==> config.mk <==
export PLATFORM = ihp-sg13g2
export DESIGN_NAME = led_bar_meter
export DESIGN_NICKNAME = d
export VERILOG_FILES = /design/src/rtl/led_bar_meter.sv
export SDC_FILE = /design/constraint.sdc
export NUM_CORES = 1
export LEC_CHECK = 0
export BUFFER_PORTS_ARGS = -buffer_cell sg13g2_buf_4
export CORE_MARGIN = 25
export CORE_UTILIZATION = 45
export CTS_BUF_LIST = sg13g2_buf_16
export DETAILED_ROUTE_END_ITERATION = 7
export GPL_TIMING_DRIVEN = 1
export MAX_ROUTING_LAYER = Metal4
export PLACE_DENSITY = 0.63
export SLEW_MARGIN = 20
export SYNTH_ARGS = -nofsm -noshare
export SYNTH_HDL_FRONTEND = slang
export SYNTH_SLANG_ARGS = --single-unit
==> constraint.sdc <==
create_clock -name clk -period 3.61 [get_ports clk]
set_input_delay 0.5415 -clock clk [delete_from_list [all_inputs] [get_ports clk]]
set_output_delay 0.5415 -clock clk [all_outputs]
set_load 0.01 [all_outputs]
==> src/rtl/led_bar_meter.sv <==
// rtl/led_bar_meter.sv - multi-channel LED bar-graph driver with peak hold and decay
//
// Each channel scales a sampled level to a lit-LED count (thermometer code).
// It holds the highest bar as a single marker LED, then decays the marker one
// LED per step. All channels share one display-tick prescaler.
//
// Optional build macro: LED_BAR_BLINK_EN
//   When defined, a saturated bar blinks all-on/all-off once per tick.
//   When undefined, a saturated bar is steady all-on.
//
// Ports:
//   clk          system clock
//   reset        asynchronous, active-low reset
//   level_valid  [NCH]          per-channel sample strobe
//   level        [NCH*LEVEL_W]  packed levels, ch0 in LSBs
//   led          [NCH*LEDS]     packed bars, ch0 in LSBs, bit0 = bottom LED
//   peak         [NCH*PW]       current peak-marker count per channel
//   tick         one-cycle display tick pulse

module led_bar_meter #(
  parameter int NCH         = 2,
  parameter int LEVEL_W     = 6,
  parameter int LEDS        = 8,
  parameter int SHIFT       = 1,
  parameter int TICK_DIV    = 1_000_000,
  parameter int HOLD_TICKS  = 8,
  parameter int DECAY_TICKS = 2,
  localparam int PW         = $clog2(LEDS + 1)
) (
  input  logic                   clk,
  input  logic                   reset,
  input  logic [NCH-1:0]         level_valid,
  input  logic [NCH*LEVEL_W-1:0] level,
  output logic [NCH*LEDS-1:0]    led,
  output logic [NCH*PW-1:0]      peak,
  output logic                   tick
);

  localparam int CW = (TICK_DIV > 1) ? $clog2(TICK_DIV) : 1;
  localparam int HW = (HOLD_TICKS > 0) ? $clog2(HOLD_TICKS + 1) : 1;
  localparam int DW = (DECAY_TICKS > 0) ? $clog2(DECAY_TICKS + 1) : 1;

  typedef enum logic [1:0] {
    IDLE  = 2'd0,
    HOLD  = 2'd1,
    DECAY = 2'd2
  } state_t;

  // Shared display-tick prescaler; tick is decoded from the counter register.
  logic [CW-1:0] cnt;

  assign tick = (cnt == CW'(TICK_DIV - 1));

  always_ff @(posedge clk or negedge reset) begin
    if (!reset) begin
      cnt <= '0;
    end else if (tick) begin
      cnt <= '0;
    end else begin
      cnt <= cnt + 1'b1;
    end
  end

`ifdef LED_BAR_BLINK_EN
  // Shared blink phase; starts "on" so a bar that saturates right after
  // reset is visible immediately.
  logic phase;

  always_ff @(posedge clk or negedge reset) begin
    if (!reset) begin
      phase <= 1'b1;
    end else if (tick) begin
      phase <= ~phase;
    end
  end
`endif

  for (genvar c = 0; c < NCH; c++) begin : g_ch
    logic [LEVEL_W-1:0] lvl_sh;
    logic [PW-1:0]      nbar;
    logic [PW-1:0]      bar_q;
    logic [PW-1:0]      peak_q;
    logic [PW-1:0]      peak_d;
    logic [HW-1:0]      hold_q;
    logic [HW-1:0]      hold_d;
    logic [DW-1:0]      decay_q;
    logic [DW-1:0]      decay_d;
    state_t             state_q;
    state_t             state_d;
    logic               grab;
    logic [LEDS-1:0]    bar_leds;

    assign lvl_sh = level[c*LEVEL_W +: LEVEL_W] >> SHIFT;
    assign nbar   = (int'(lvl_sh) > LEDS) ? PW'(LEDS) : PW'(lvl_sh);

    // A new sample at or above the marker (and non-empty) restarts the hold,
    // overriding whatever a same-cycle tick would have done.
    assign grab = level_valid[c] && (nbar >= peak_q) && (nbar != '0);

    always_ff @(posedge clk or negedge reset) begin
      if (!reset) begin
        bar_q   <= '0;
        peak_q  <= '0;
        hold_q  <= '0;
        decay_q <= '0;
        state_q <= IDLE;
      end else begin
        if (level_valid[c]) begin
          bar_q <= nbar;
        end
        peak_q  <= peak_d;
        hold_q  <= hold_d;
        decay_q <= decay_d;
        state_q <= state_d;
      end
    end

    always_comb begin
      state_d = state_q;
      peak_d  = peak_q;
      hold_d  = hold_q;
      decay_d = decay_q;
      if (grab) begin
        peak_d  = nbar;
        hold_d  = HW'(HOLD_TICKS);
        state_d = HOLD;
      end else begin
        case (state_q)
          IDLE: begin
            // Marker follows the bar; a lower sample is tracked right away so
            // no stale marker flashes for a cycle.
            peak_d = level_valid[c] ? nbar : bar_q;
          end
          HOLD: begin
            if (tick) begin
              if (hold_q <= HW'(1)) begin
                hold_d  = '0;
                decay_d = DW'(DECAY_TICKS);
                state_d = DECAY;
              end else begin
                hold_d = hold_q - 1'b1;
              end
            end
          end
          DECAY: begin
            if (tick) begin
              if (decay_q <= DW'(1)) begin
                if (peak_q > bar_q + PW'(1)) begin
                  peak_d  = peak_q - 1'b1;
                  decay_d = DW'(DECAY_TICKS);
                end else begin
                  peak_d  = bar_q;
                  decay_d = '0;
                  state_d = IDLE;
                end
              end else begin
                decay_d = decay_q - 1'b1;
              end
            end
          end
          default: begin
            state_d = IDLE;
          end
        endcase
      end
    end

    // Thermometer of bar_q plus the single marker LED at position peak_q-1
    // when the marker sits above the bar.
    always_comb begin
      bar_leds = '0;
      for (int i = 0; i < LEDS; i++) begin
        bar_leds[i] = (PW'(i) < bar_q) ||
                      ((peak_q > bar_q) && (PW'(i + 1) == peak_q));
      end
    end

`ifdef LED_BAR_BLINK_EN
    assign led[c*LEDS +: LEDS] = (bar_q == PW'(LEDS)) ? {LEDS{phase}} : bar_leds;
`else
    assign led[c*LEDS +: LEDS] = bar_leds;
`endif

    assign peak[c*PW +: PW] = peak_q;
  end

endmodule

==> results of run 1 <==
-- cell usage after synthesis (all sizes together) --
library cell,instances
nand2b,26
or4,2
dfrbpq,52
nor3,24
o21ai,50
nand4,10
or2,14
nor2,49
xor2,7
and3,2
mux2,11
and2,10
or3,4
xnor2,14
nand2,40
nor4,8
inv,26
buf,29
nand3b,1
nand3,18
a221oi,9
a21o,13
a22oi,7
nor2b,11
a21oi,33
-- worst paths after layout --
| kind | from | to | cells past startpoint |
|---|---|---|---|
| hold reg to reg | cnt[3] | cnt[3] | 1 |
| setup / recovery | cnt[0] | tick | 6 |
| hold / removal | cnt[3] | cnt[3] | 1 |
| max in group asynchronous | reset | g_ch[0].bar_q[2] | 5 |
| setup reg to reg | g_ch[1].peak_q[0] | g_ch[1].peak_q[2] | 8 |
| min in group asynchronous | reset | g_ch[1].hold_q[2] | 1 |
-- cell usage in the layout (no fill, tap or decap), types with 7 or more instances in the layout --
cell type,count
a21oi_1,33
buf_1,24
mux2_1,11
buf_4,38
and2_1,10
a22oi_1,7
a221oi_1,9
nand3_1,18
nor2_1,46
xor2_1,7
nor3_1,22
or2_1,14
nor2b_1,11
nand2b_1,26
a21o_1,13
nand2_1,38
nand4_1,10
buf_16,9
inv_1,28
dfrbpq_1,52
xnor2_1,14
o21ai_1,50
-- routing by layer --
metal / up-vias / GRT usage (%) / share of wire [%]
Metal5: - / - / 0
Metal4: 0 / 0 / 1.4
Metal3: 36 / 9.467 / 44
Metal2: 1520 / 15.11 / 55
Metal1: 1754 / - / -
-- cell type report --
class | instances | area (um2) | area share (%)
inverter | 26 | 148.8 | 1.997
timing repair buffer | 63 | 734.8 | 9.864
multi-input combinational | 363 | 3589 | 48.17
clock buffer | 9 | 408.2 | 5.480
sequential | 52 | 2547 | 34.19
clock inverter | 4 | 21.77 | 0.2923
-- metrics by stage --
step	std cells	utilization, %	setup slack (ns)
after floorplan	470	-	2.065
after global placement	504	49.92	1.532
after detailed placement	504	49.92	1.521
after CTS	517	52.98	1.500
after global routing	517	52.98	1.364
final	517	52.98	1.535
-- critical path: stages, from the launching register on --
cell	delay, ns
dfrbpq_1	0.22
nand4_1	0.37
nor4_2	0.26
nand2_2	0.16
buf_1	0.18
inv_4	0.07
buf_4	0.10
-- cells by family after synthesis --
kind of cell,synth area share [%]
buffers and inverters,6.497
multiplexers,3.041
flip-flops,38.82
XOR/XNOR,4.645
AND/OR/NAND/NOR,29.86
AO/OA/AOI/OAI,17.14
-- registers in the layout (all words and copies together) (netlist names) --
name,count
g_ch.state_q,4
g_ch.decay_q,4
g_ch.bar_q,8
g_ch.peak_q,8
cnt,20
g_ch.hold_q,8
-- power breakdown --
group | total (mW) | switching, mW | internal, mW
sequential | 0.882 | 0.0484 | 0.834
clock | 0.537 | 0.171 | 0.366
combinational | 0.609 | 0.348 | 0.261
==> results.md, run 1 <==
- The run finished with clean final reports.
- STA puts the critical path data required time at 3.07 ns.
- The post-detailed-route wirelength per cell is approximately 24 um.
- The initial antenna violation count is 0.
- Clock latency on the worst-skew pair, taken at its later pin, is about 0.16 ns.
- The floorplan step set the die width to 170.8 um.
- Buffers placed on the I/O ports in this run total 38.
- The netlist uses 33 different library cells.
- The top cell type by area accounts for approximately two fifths of the synthesized area.
- The H-tree was split into 3 levels.
- The final hold violation count was 0.
- The minimum clock period is 2.075 ns.
- For this design the ratio of total power to cell area is approximately 270 nW/um2.
- The share of final-layout standard cells stronger than drive strength 1 is between 10% and 20%.
- The setup slack on the worst flop-to-flop path is around 1.8 ns.
- After layout, the design draws a total of just over 2 mW.
- The effective utilization at floorplan is a little under half.
- The total of endpoints with negative setup slack in the final report is 0.
- Clock tree synthesis selected as its root buffer the cell buf_16.
- The critical path is of the flip-flop to output pin type.
- The number of antenna diodes in the final layout is 0.
- The launching element type of the critical path is a flip-flop.
- Clock-pin slew was measured on the worst setup and hold paths at 0.02 ns.
- The y dimension of the die is ~170 um.
- By area the synthesized netlist is led by dfrbpq_1 39%, o21ai_1 6.9%, nor2_1 5.1%.
- Setup repair after global routing left no endpoint under its margin.
- In this run the worst path has a maximum fanout of 8.
- Measured against its own limit, the worst slew margin works out to a little over 80%.
- The critical path arrival is 1.53 ns.
- Before antenna repair, the detailed router went through 4 iterations.
- After synthesis, the mean cell area works out to ~14 um2.
- The final number of max-transition violations is 0.
- Counting the fill cells in the layout gives 833.
- The detail route stage leaves a number of antenna-violating nets equal to 0.
- The final layout contains routed wiring with a total length of 12.48 mm.
- The final global-route overflow total is 0.
- For this design, the CTS-stage hold fixing added 0 buffers.
- During tapcell insertion the tool placed 0 well taps.
- Clock skew on the completed layout was measured at between 0.003 and 0.004 ns.
- The final weighted congestion in routability-driven placement is 0.6114.
- The final critical-path share of the clock period is a little under three fifths.
- No sink is reached through more buffers than the 2 on the longest clock path.
- Hold is met by 0.2780 ns.
- The initialized floorplan defines 31 standard-cell rows.
- Setup total negative slack on the finished layout was measured at 0 ns.
- Detailed routing inserted a total of about 3300 vias.
- The number of global-route vias before repair is between 3000 and 4000.
- The core region is 14060 um2.
- For this run, the register share of the synthesized area comes to between 30% and 40%.
- For this run, the top clock speed supported by timing is between 400 and 500 MHz.
- The routed design uses ~5.5 mm of Metal3 wire.
- TritonCTS built the clock tree.
- The global-route wire length before repair is about 21 mm.
- For this run, the number of Yosys warnings is 1.
- The finished cells cover about 7400 um2.
- In the final design database the tool counted 531 nets.
- The max-fanout violation count is 0.
- The number of setup buffers added after CTS is 0.
- VDD sags by at most around 4600 uV.
- During I/O placement, the number of pins put on the boundary was 41.
- Gates resized during post-CTS repair numbered 0.
- The clock drives 52 sinks.
- After legalization and detailed placement, the total HPWL measured between 9 and 10 mm.
- The maximum number of pins on one net before global-route repair is 9.
- Summed over all cells, the static leakage comes to roughly 450 nW.
- Synthesis produced 470 cells.
- In this run the worst hold path is classified as flip-flop to flip-flop.
- The growth of design area from synthesis to finish is 13.52%.
- The worst setup path is captured at an output pin.
- The DRC violation count after routing is 0.
- Summing every instance area after synthesis gives approximately 6600 um2.
- The overall global routing resource usage is under 10%.
- The net count of the mapped netlist is 486.
- The post-synthesis sequential element count is between 50 and 60.
- The worst-margin pin slew is between 0.4 and 0.5 ns.
- The number of clock buffers added by TritonCTS is 9.
- dfrbpq_1 takes more of the synthesized area than any other cell.
- In this run the cell area measured after placement is about 7000 um2.
- For this block, wires on Metal2 add up to slightly below 7 mm.
- The die area is approximately 30000 um2.
- The routed length on Metal4 is 180 um.
- The reported max-cap violation count is 0.
- For this block, the initial DRC count from the detailed router was between 150 and 200.
- The routed via count divided by cell count is between 6 and 7.
Power figures use the tool's default switching activity.
==> run 2: changes to the inputs <==
==> constraint.sdc (replaced) <==
create_clock -name clk -period 2.1 [get_ports clk]
set_input_delay 0.315 -clock clk [delete_from_list [all_inputs] [get_ports clk]]
set_output_delay 0.315 -clock clk [all_outputs]
set_load 0.01 [all_outputs]
==> results.md, run 2 (synthesized netlist as in run 1, its figures left out) <==
- The top register by number of flip-flops is cnt.
- The internal portion of total power is 2.517 mW.
- After routing, the total negative slack on setup checks comes to 0 ns.
- The area occupied by registers is 2547 um2.
- The initial antenna violation count came to 0.
- The power per cell area is around 470 nW/um2.
- The run finished with clean final reports.
- The share of total power dissipated in sequential elements is between 40% and 50%.
- The end point of the worst hold path is cnt[3].
- Global routing consumed, over all layers together, between 8 and 9% of the routing resources.
- The launching element type of the critical path is a flip-flop.
- Dividing the detail-routed wire length by the instance count gives between 20 and 25 um.
- The reported max-cap violation count is 0.
- The critical path arrival is 1.72 ns.
- The detailed-routing iteration count for the pre-antenna-repair pass is 4.
- STA classifies the critical path endpoint as a flip-flop.
- The growth of design area from synthesis to finish is 13.93%.
- The remaining max-slew budget at the tightest pin is between 80% and 90%.
- After clock tree synthesis, the repair step resized 0 gates.
- The peak fanout along the critical path is 7.
- The total overflow left after global routing is 0.
- Entering global routing, the biggest net connects 9 pins.
- The number of CTS-inserted buffers is 9.
- The total core area is ~14000 um2.
- The DRC violation count after routing is 0.
- Across all setup checks in the final design, the least slack found is 0.4236 ns.
- The final net count is roughly 540.
- The register with the most flip-flops in the layout has 20 of them.
- Counting cells, the worst reg-to-reg path comes to 9.
- The flow inserted 0 tap cells.
- The number of global-route vias before repair was between 3000 and 4000.
- The congestion estimate from routability-driven global placement came to 0.6110.
- The combinational fraction of design power is 30.2%.
- Setup repair after global routing left no endpoint under its margin.
- The most common cell after layout, fill and taps aside is dfrbpq_1.
- The repair_antennas step left the layout with diodes totalling 0.
- The die area is 29160 um2.
- The total area of multi-input combinational cells is 3589 um2.
- The clock tree synthesis step divided the H-tree into 3 levels.
- The tree is rooted in a buf_16.
- The worst setup path is of the flip-flop to flip-flop kind.
- The relative contribution of the clock network to total power is roughly a quarter.
- The final number of max-transition violations is 0.
- The worst register-to-register path ends at g_ch[1].peak_q[2].
- Setup violations remaining at the end of the flow were counted as 0.
- Counting along the longest clock path gives a buffer depth of 2.
- Net switching is between 20 and 30% of the power.
- Summed over all nets, the switching power comes to roughly 0.97 mW.
- The global-route wire length before repair is a little over 20 mm.
- Across the VDD grid, the largest voltage drop is ~5200 uV.
- The worst path needs around 1.7 ns of the cycle, external delays included.
- The y dimension of the die is around 170 um.
- The class of the tightest hold or removal check is flip-flop to flip-flop.
- The max-fanout violation count is 0.
- The via count of the routed design is approximately 3300.
- After clock tree synthesis, the clock-pin slew on the worst setup and hold paths is about 0.020 ns.
- The count of nets left with antenna violations once routing finished came out at 0.
- Leaving out fill and tap cells, the most frequent cells in the layout are 52 x dfrbpq_1, 50 x o21ai_1, 46 x nor2_1.
- The die is approximately 170 um wide.
- The number of setup buffers added after CTS is 0.
- The final critical-path share of the clock period is 79.83%.
- The largest clock skew in the final design is approximately 0.0043 ns.
- In this run the static leakage power is 453.4 nW.
- STA puts the critical path data required time at roughly 2.2 ns.
- The worst setup slack after placement is 0.4718 ns.
- For this design the top-level I/O count stands at 41.
- The origin of the worst min-delay path is cnt[3].
- The total wirelength of the detailed-routed design is 12.32 mm.
- In this run the core area contains 31 standard-cell rows.
- TritonCTS built the clock tree.
- The effective utilization at floorplan is ~47%.
- Of the cells placed in the final design, the portion with a size suffix greater than 1 is ~11%.
- The final hold violation count is 0.
- The later-pin clock latency in the skew report is about 0.16 ns.
- Static timing analysis puts the maximum clock frequency at a little under 600 MHz.
- The final hold slack is roughly 0.28 ns.
- The routed via count divided by cell count is approximately 6.4.
- The post-DP HPWL is approximately 9.7 mm.
- CTS saw 52 sinks.
- The initial detailed-routing violation count is 246.
- After clock tree synthesis, the flow added hold-fix buffers numbering 0.
- For the pin with the worst max-slew slack, the measured transition is between 0.3 and 0.4 ns.
- In this run the critical register-to-register path is launched from g_ch[1].peak_q[2].
- During placement, the flow inserted port buffers numbering 38.
- Counting instances, the worst hold path has a depth of 1.
- The number of filler cells placed in the layout is 804.
- For flop-to-flop paths, the worst setup slack is approximately 0.42 ns.
run 2: worst max-delay path by stage:
stage	slack, ns	endpoint	start	cells after the start
after floorplan	0.78	cnt[19]	cnt[1]	8
after global placement	0.48	g_ch[0].peak_q[3]	cnt[0]	7
after detailed placement	0.47	g_ch[0].peak_q[3]	cnt[0]	7
after CTS	0.40	led[14]	g_ch[1].peak_q[1]	7
after global routing	0.25	led[14]	g_ch[1].peak_q[1]	7
final	0.42	g_ch[1].peak_q[2]	g_ch[1].peak_q[2]	9
run 2: per-stage QoR:
step | cell area [um2] | cells | power, mW | util, %
2_1_floorplan | 6563 | 470 | 2.253 | -
3_3_place_gp | 7047 | 508 | 2.568 | 50.12
3_5_place_dp | 7047 | 508 | 2.567 | 50.12
4_1_cts | 7477 | 521 | 3.495 | 53.17
5_1_grt | 7477 | 521 | 3.672 | 53.17
6_report | 7477 | 521 | 3.487 | 53.17
run 2: critical path: stages (launching register included):
cell and delay, ns:
dfrbpq_1 0.20, buf_1 0.17, buf_1 0.17, nand2b_1 0.11
nand2_1 0.07, a22oi_1 0.17, o21ai_1 0.11, nor2_1 0.21
mux2_1 0.22, a21o_1 0.13
run 2: area by class of cell:
class,count,area share [%]
Inverter,26,1.990
Clock inverter,4,0.2912
Timing Repair Buffer,67,10.19
Clock buffer,9,5.460
Sequential cell,52,34.07
Multi-Input combinational cell,363,48.00
run 2: per-layer routing:
metal | vias up | share of wire (%) | global-route usage (%) | wire length [um]
Metal1 | 1759 | - | - | -
Metal2 | 1506 | 53 | 14.51 | 6516
Metal3 | 77 | 45 | 9.563 | 5502
Metal4 | 0 | 2.4 | 0.07791 | 297
Metal5 | - | 0 | - | 0
run 2: power groups by stage:
stage,sequential [mW],clock [mW],combinational (mW)
4_1_cts,1.52,0.931,1.05
3_5_place_dp,1.53,0,1.04
3_3_place_gp,1.53,0,1.04
2_1_floorplan,1.49,0,0.768
5_1_grt,1.53,0.968,1.18
6_report,1.52,0.918,1.05
==> run 3: changes to the inputs <==
--- a/config.mk
+++ b/config.mk
@@ -12,7 +12,7 @@
 export DETAILED_ROUTE_END_ITERATION = 7
 export GPL_TIMING_DRIVEN = 1
 export MAX_ROUTING_LAYER = Metal4
-export PLACE_DENSITY = 0.63
+export PLACE_DENSITY = 0.66
 export SLEW_MARGIN = 20
 export SYNTH_ARGS = -nofsm -noshare
 export SYNTH_HDL_FRONTEND = slang
==> constraint.sdc (replaced) <==
create_clock -name clk -period 1.4 [get_ports clk]
set_input_delay 0.21 -clock clk [delete_from_list [all_inputs] [get_ports clk]]
set_output_delay 0.21 -clock clk [all_outputs]
set_load 0.01 [all_outputs]
==> results.md, run 3 (synthesized netlist as in run 1, its figures left out) <==
- The number of filler cells placed in the layout is about 750.
- Compared with the post-synthesis result, the final layout area differs by 27.62%.
- The critical path arrival is approximately 1.5 ns.
- The maximum number of pins on one net before global-route repair is 9.
- The most common cell after layout, fill and taps aside is buf_1.
- The share of final-layout standard cells stronger than drive strength 1 is 18.72%.
- The via count of the routed design is 3700.
- After the last flow step, the layout net total stands at around 620.
- The combinational fraction of design power is about a third.
- The total area of multi-input combinational cells is around 3700 um2.
- The number of buffers inserted by hold repair at cts is 0.
- The finished cells cover ~8400 um2.
- The max-fanout violation count is 0.
- Pin placement for this block handled about 40 I/O pins.
- The worst setup slack after layout is -0.03597 ns.
- The width of the chip is 170.8 um.
- The class of the tightest hold or removal check is input port to flip-flop.
- After detailed routing, the average wire length per cell comes to approximately 23 um.
- The routed design has approximately 14 mm of wire.
- The setup path with the least slack is of type flip-flop to flip-flop.
- The checks that failed: setup timing.
- The largest clock skew in the final design is 0.003551 ns.
- The first TritonRoute pass finished after 4 iterations.
- Setup repair after global routing could not meet its margin everywhere.
- The final hold violation count is 0.
- Across the VDD grid, the largest voltage drop is ~12000 uV.
- The routed design uses between 600 and 700 um of Metal4 wire.
- The number of global-route vias before repair is about 3600.
- The y dimension of the die is 170.8 um.
- Before CTS, the worst setup slack after placement is -0.002021 ns.
- In this run the number of H-tree levels came out at 3.
- The DRC violation count after routing is 0.
- In the final layout, flip-flops and latches occupy between 2000 and 3000 um2.
- The final number of max-transition violations is 0.
- The final antenna-violating net count is 0.
- The number of tapcells is 0.
- The flow ran to the end, but the final reports show violations.
- The clock passes through at most 2 buffers.
- The global-route wire length before repair is 21.90 mm.
- The initial antenna violation count is 0.
- The cell at the root of the clock tree is buf_16.
- The final critical path takes up 102.6% of the cycle.
- Setup violations remaining at the end of the flow were counted as 1.
- For this design the ratio of total power to cell area is roughly 670 nW/um2.
- The number of diodes is 0.
- In this run the tightest slew margin relative to its limit is 88.51%.
- The later-pin clock latency in the skew report is between 0.15 and 0.2 ns.
- Of the total power, registers draw 40.4%.
- The effective utilization at floorplan is between 40% and 50%.
- Counting every sink on the clock net gives 52.
- Net switching is roughly 28% of the power.
- The CTS clock-pin slew for the worst setup and hold paths is 0.02 ns.
- The share of the core filled with cells is about three fifths.
- For this run, the total global-route usage over all layers was measured as under 10%.
- In this run the worst path has a maximum fanout of 5.
- The total core area is 14060 um2.
- Global routing finished with a remaining overflow of 0.
- The tool flagged a number of max-cap violations equal to 0.
- The standby leakage power is approximately 410 nW.
- The register with the most flip-flops in the layout has 20 of them.
- After detailed routing, the wire length on Metal2 is approximately 7.3 mm.
- The clock network is responsible for roughly a quarter of the overall power.
- cnt holds more flip-flops than any other register.
- The final weighted congestion in routability-driven placement is around 0.63.
- The minimum clock period is between 1 and 1.5 ns.
- The internal portion of the total power is roughly 4.0 mW.
- The maximum clock rate is roughly 700 MHz.
- In this run the power spent charging and discharging nets is around 1.6 mW.
- The worst path required time is between 1 and 1.5 ns.
- Detailed placement finished with a half-perimeter wire length of 10.42 mm.
- The number of clock buffers added by TritonCTS is 9.
- TritonCTS built the clock tree.
- The count of buffers added on input and output ports is 38.
- Detailed routing placed a total of slightly below 6 mm of wire on Metal3.
- The detailed router finished its first iteration with between 200 and 250 violations.
- The launching element type of the critical path is a flip-flop.
- The die area is just under 30000 um2.
- At the pin with the least slew margin, the transition time is around 0.29 ns.
- In this run the cell area measured after placement is 7504 um2.
- In this run the core area contains 31 standard-cell rows.
- The worst setup path is captured at a flip-flop.
- The library cells used most frequently in the layout, excluding fill and tap cells, are 96 x buf_1, 50 x o21ai_1, 43 x dfrbpq_1.
- The routed via count divided by cell count is slightly above 6.
[run 3: critical path, stage by stage, from the launching register on]
cell	delay (ns)
dfrbpq_1	0.18
nand4_1	0.12
buf_4	0.11
nor4_2	0.18
buf_1	0.12
nand4_1	0.15
buf_2	0.12
o21ai_1	0.04
a21o_1	0.13
a22oi_1	0.06
a21o_1	0.11
[run 3: cell type report]
type | count | area share, %
Multi-Input combinational cell | 363 | 44.17
Sequential cell | 52 | 30.61
Timing Repair Buffer | 155 | 18.18
Clock buffer | 9 | 4.874
Inverter | 26 | 1.906
Clock inverter | 4 | 0.2600
[run 3: timing repair]
action	4_1_cts	5_1_grt
setup buffers	1	31
endpoints found under the setup margin	9	34
gates resized for setup	11	36
pin swaps	2	28
[run 3: power by group through the flow]
stage,Combinational [mW],Sequential (mW),Clock [mW]
global placement,1.74,2.27,0
global route,2.18,2.28,1.45
finish,1.97,2.27,1.37
floorplan,1.15,2.23,0
CTS,1.82,2.27,1.40
detailed placement,1.77,2.27,0
[run 3: worst paths after layout]
path                                start                 end  slack (ns)  cells after the start
max                                cnt[3]   g_ch[0].peak_q[1]       -0.04                     10
min                        level_valid[1]    g_ch[1].bar_q[3]        0.24                      2
max reg2reg                        cnt[3]   g_ch[0].peak_q[1]       -0.04                     10
min in group asynchronous           reset  g_ch[0].state_q[0]        0.38                      2
min reg2reg                        cnt[5]              cnt[5]        0.29                      1
max in group asynchronous           reset             cnt[18]        0.70                      3
[run 3: layer usage]
metal | part of all wire, % | GRT usage, %
Metal3 | 42 | 10.02
Metal2 | 53 | 16.20
Metal5 | 0 | -
Metal4 | 4.7 | 0
[run 3: per-stage QoR]
step                hold WS (ns)  std cells  power [mW]  setup TNS (ns)
floorplan                 0.2606        470       3.380               0
global placement          0.2763        564       4.014               0
detailed placement        0.2808        564       4.042       -0.002021
CTS                       0.2320        578       5.488               0
global route              0.2453        609       5.910          -1.823
finish                    0.2396        609       5.615        -0.03597
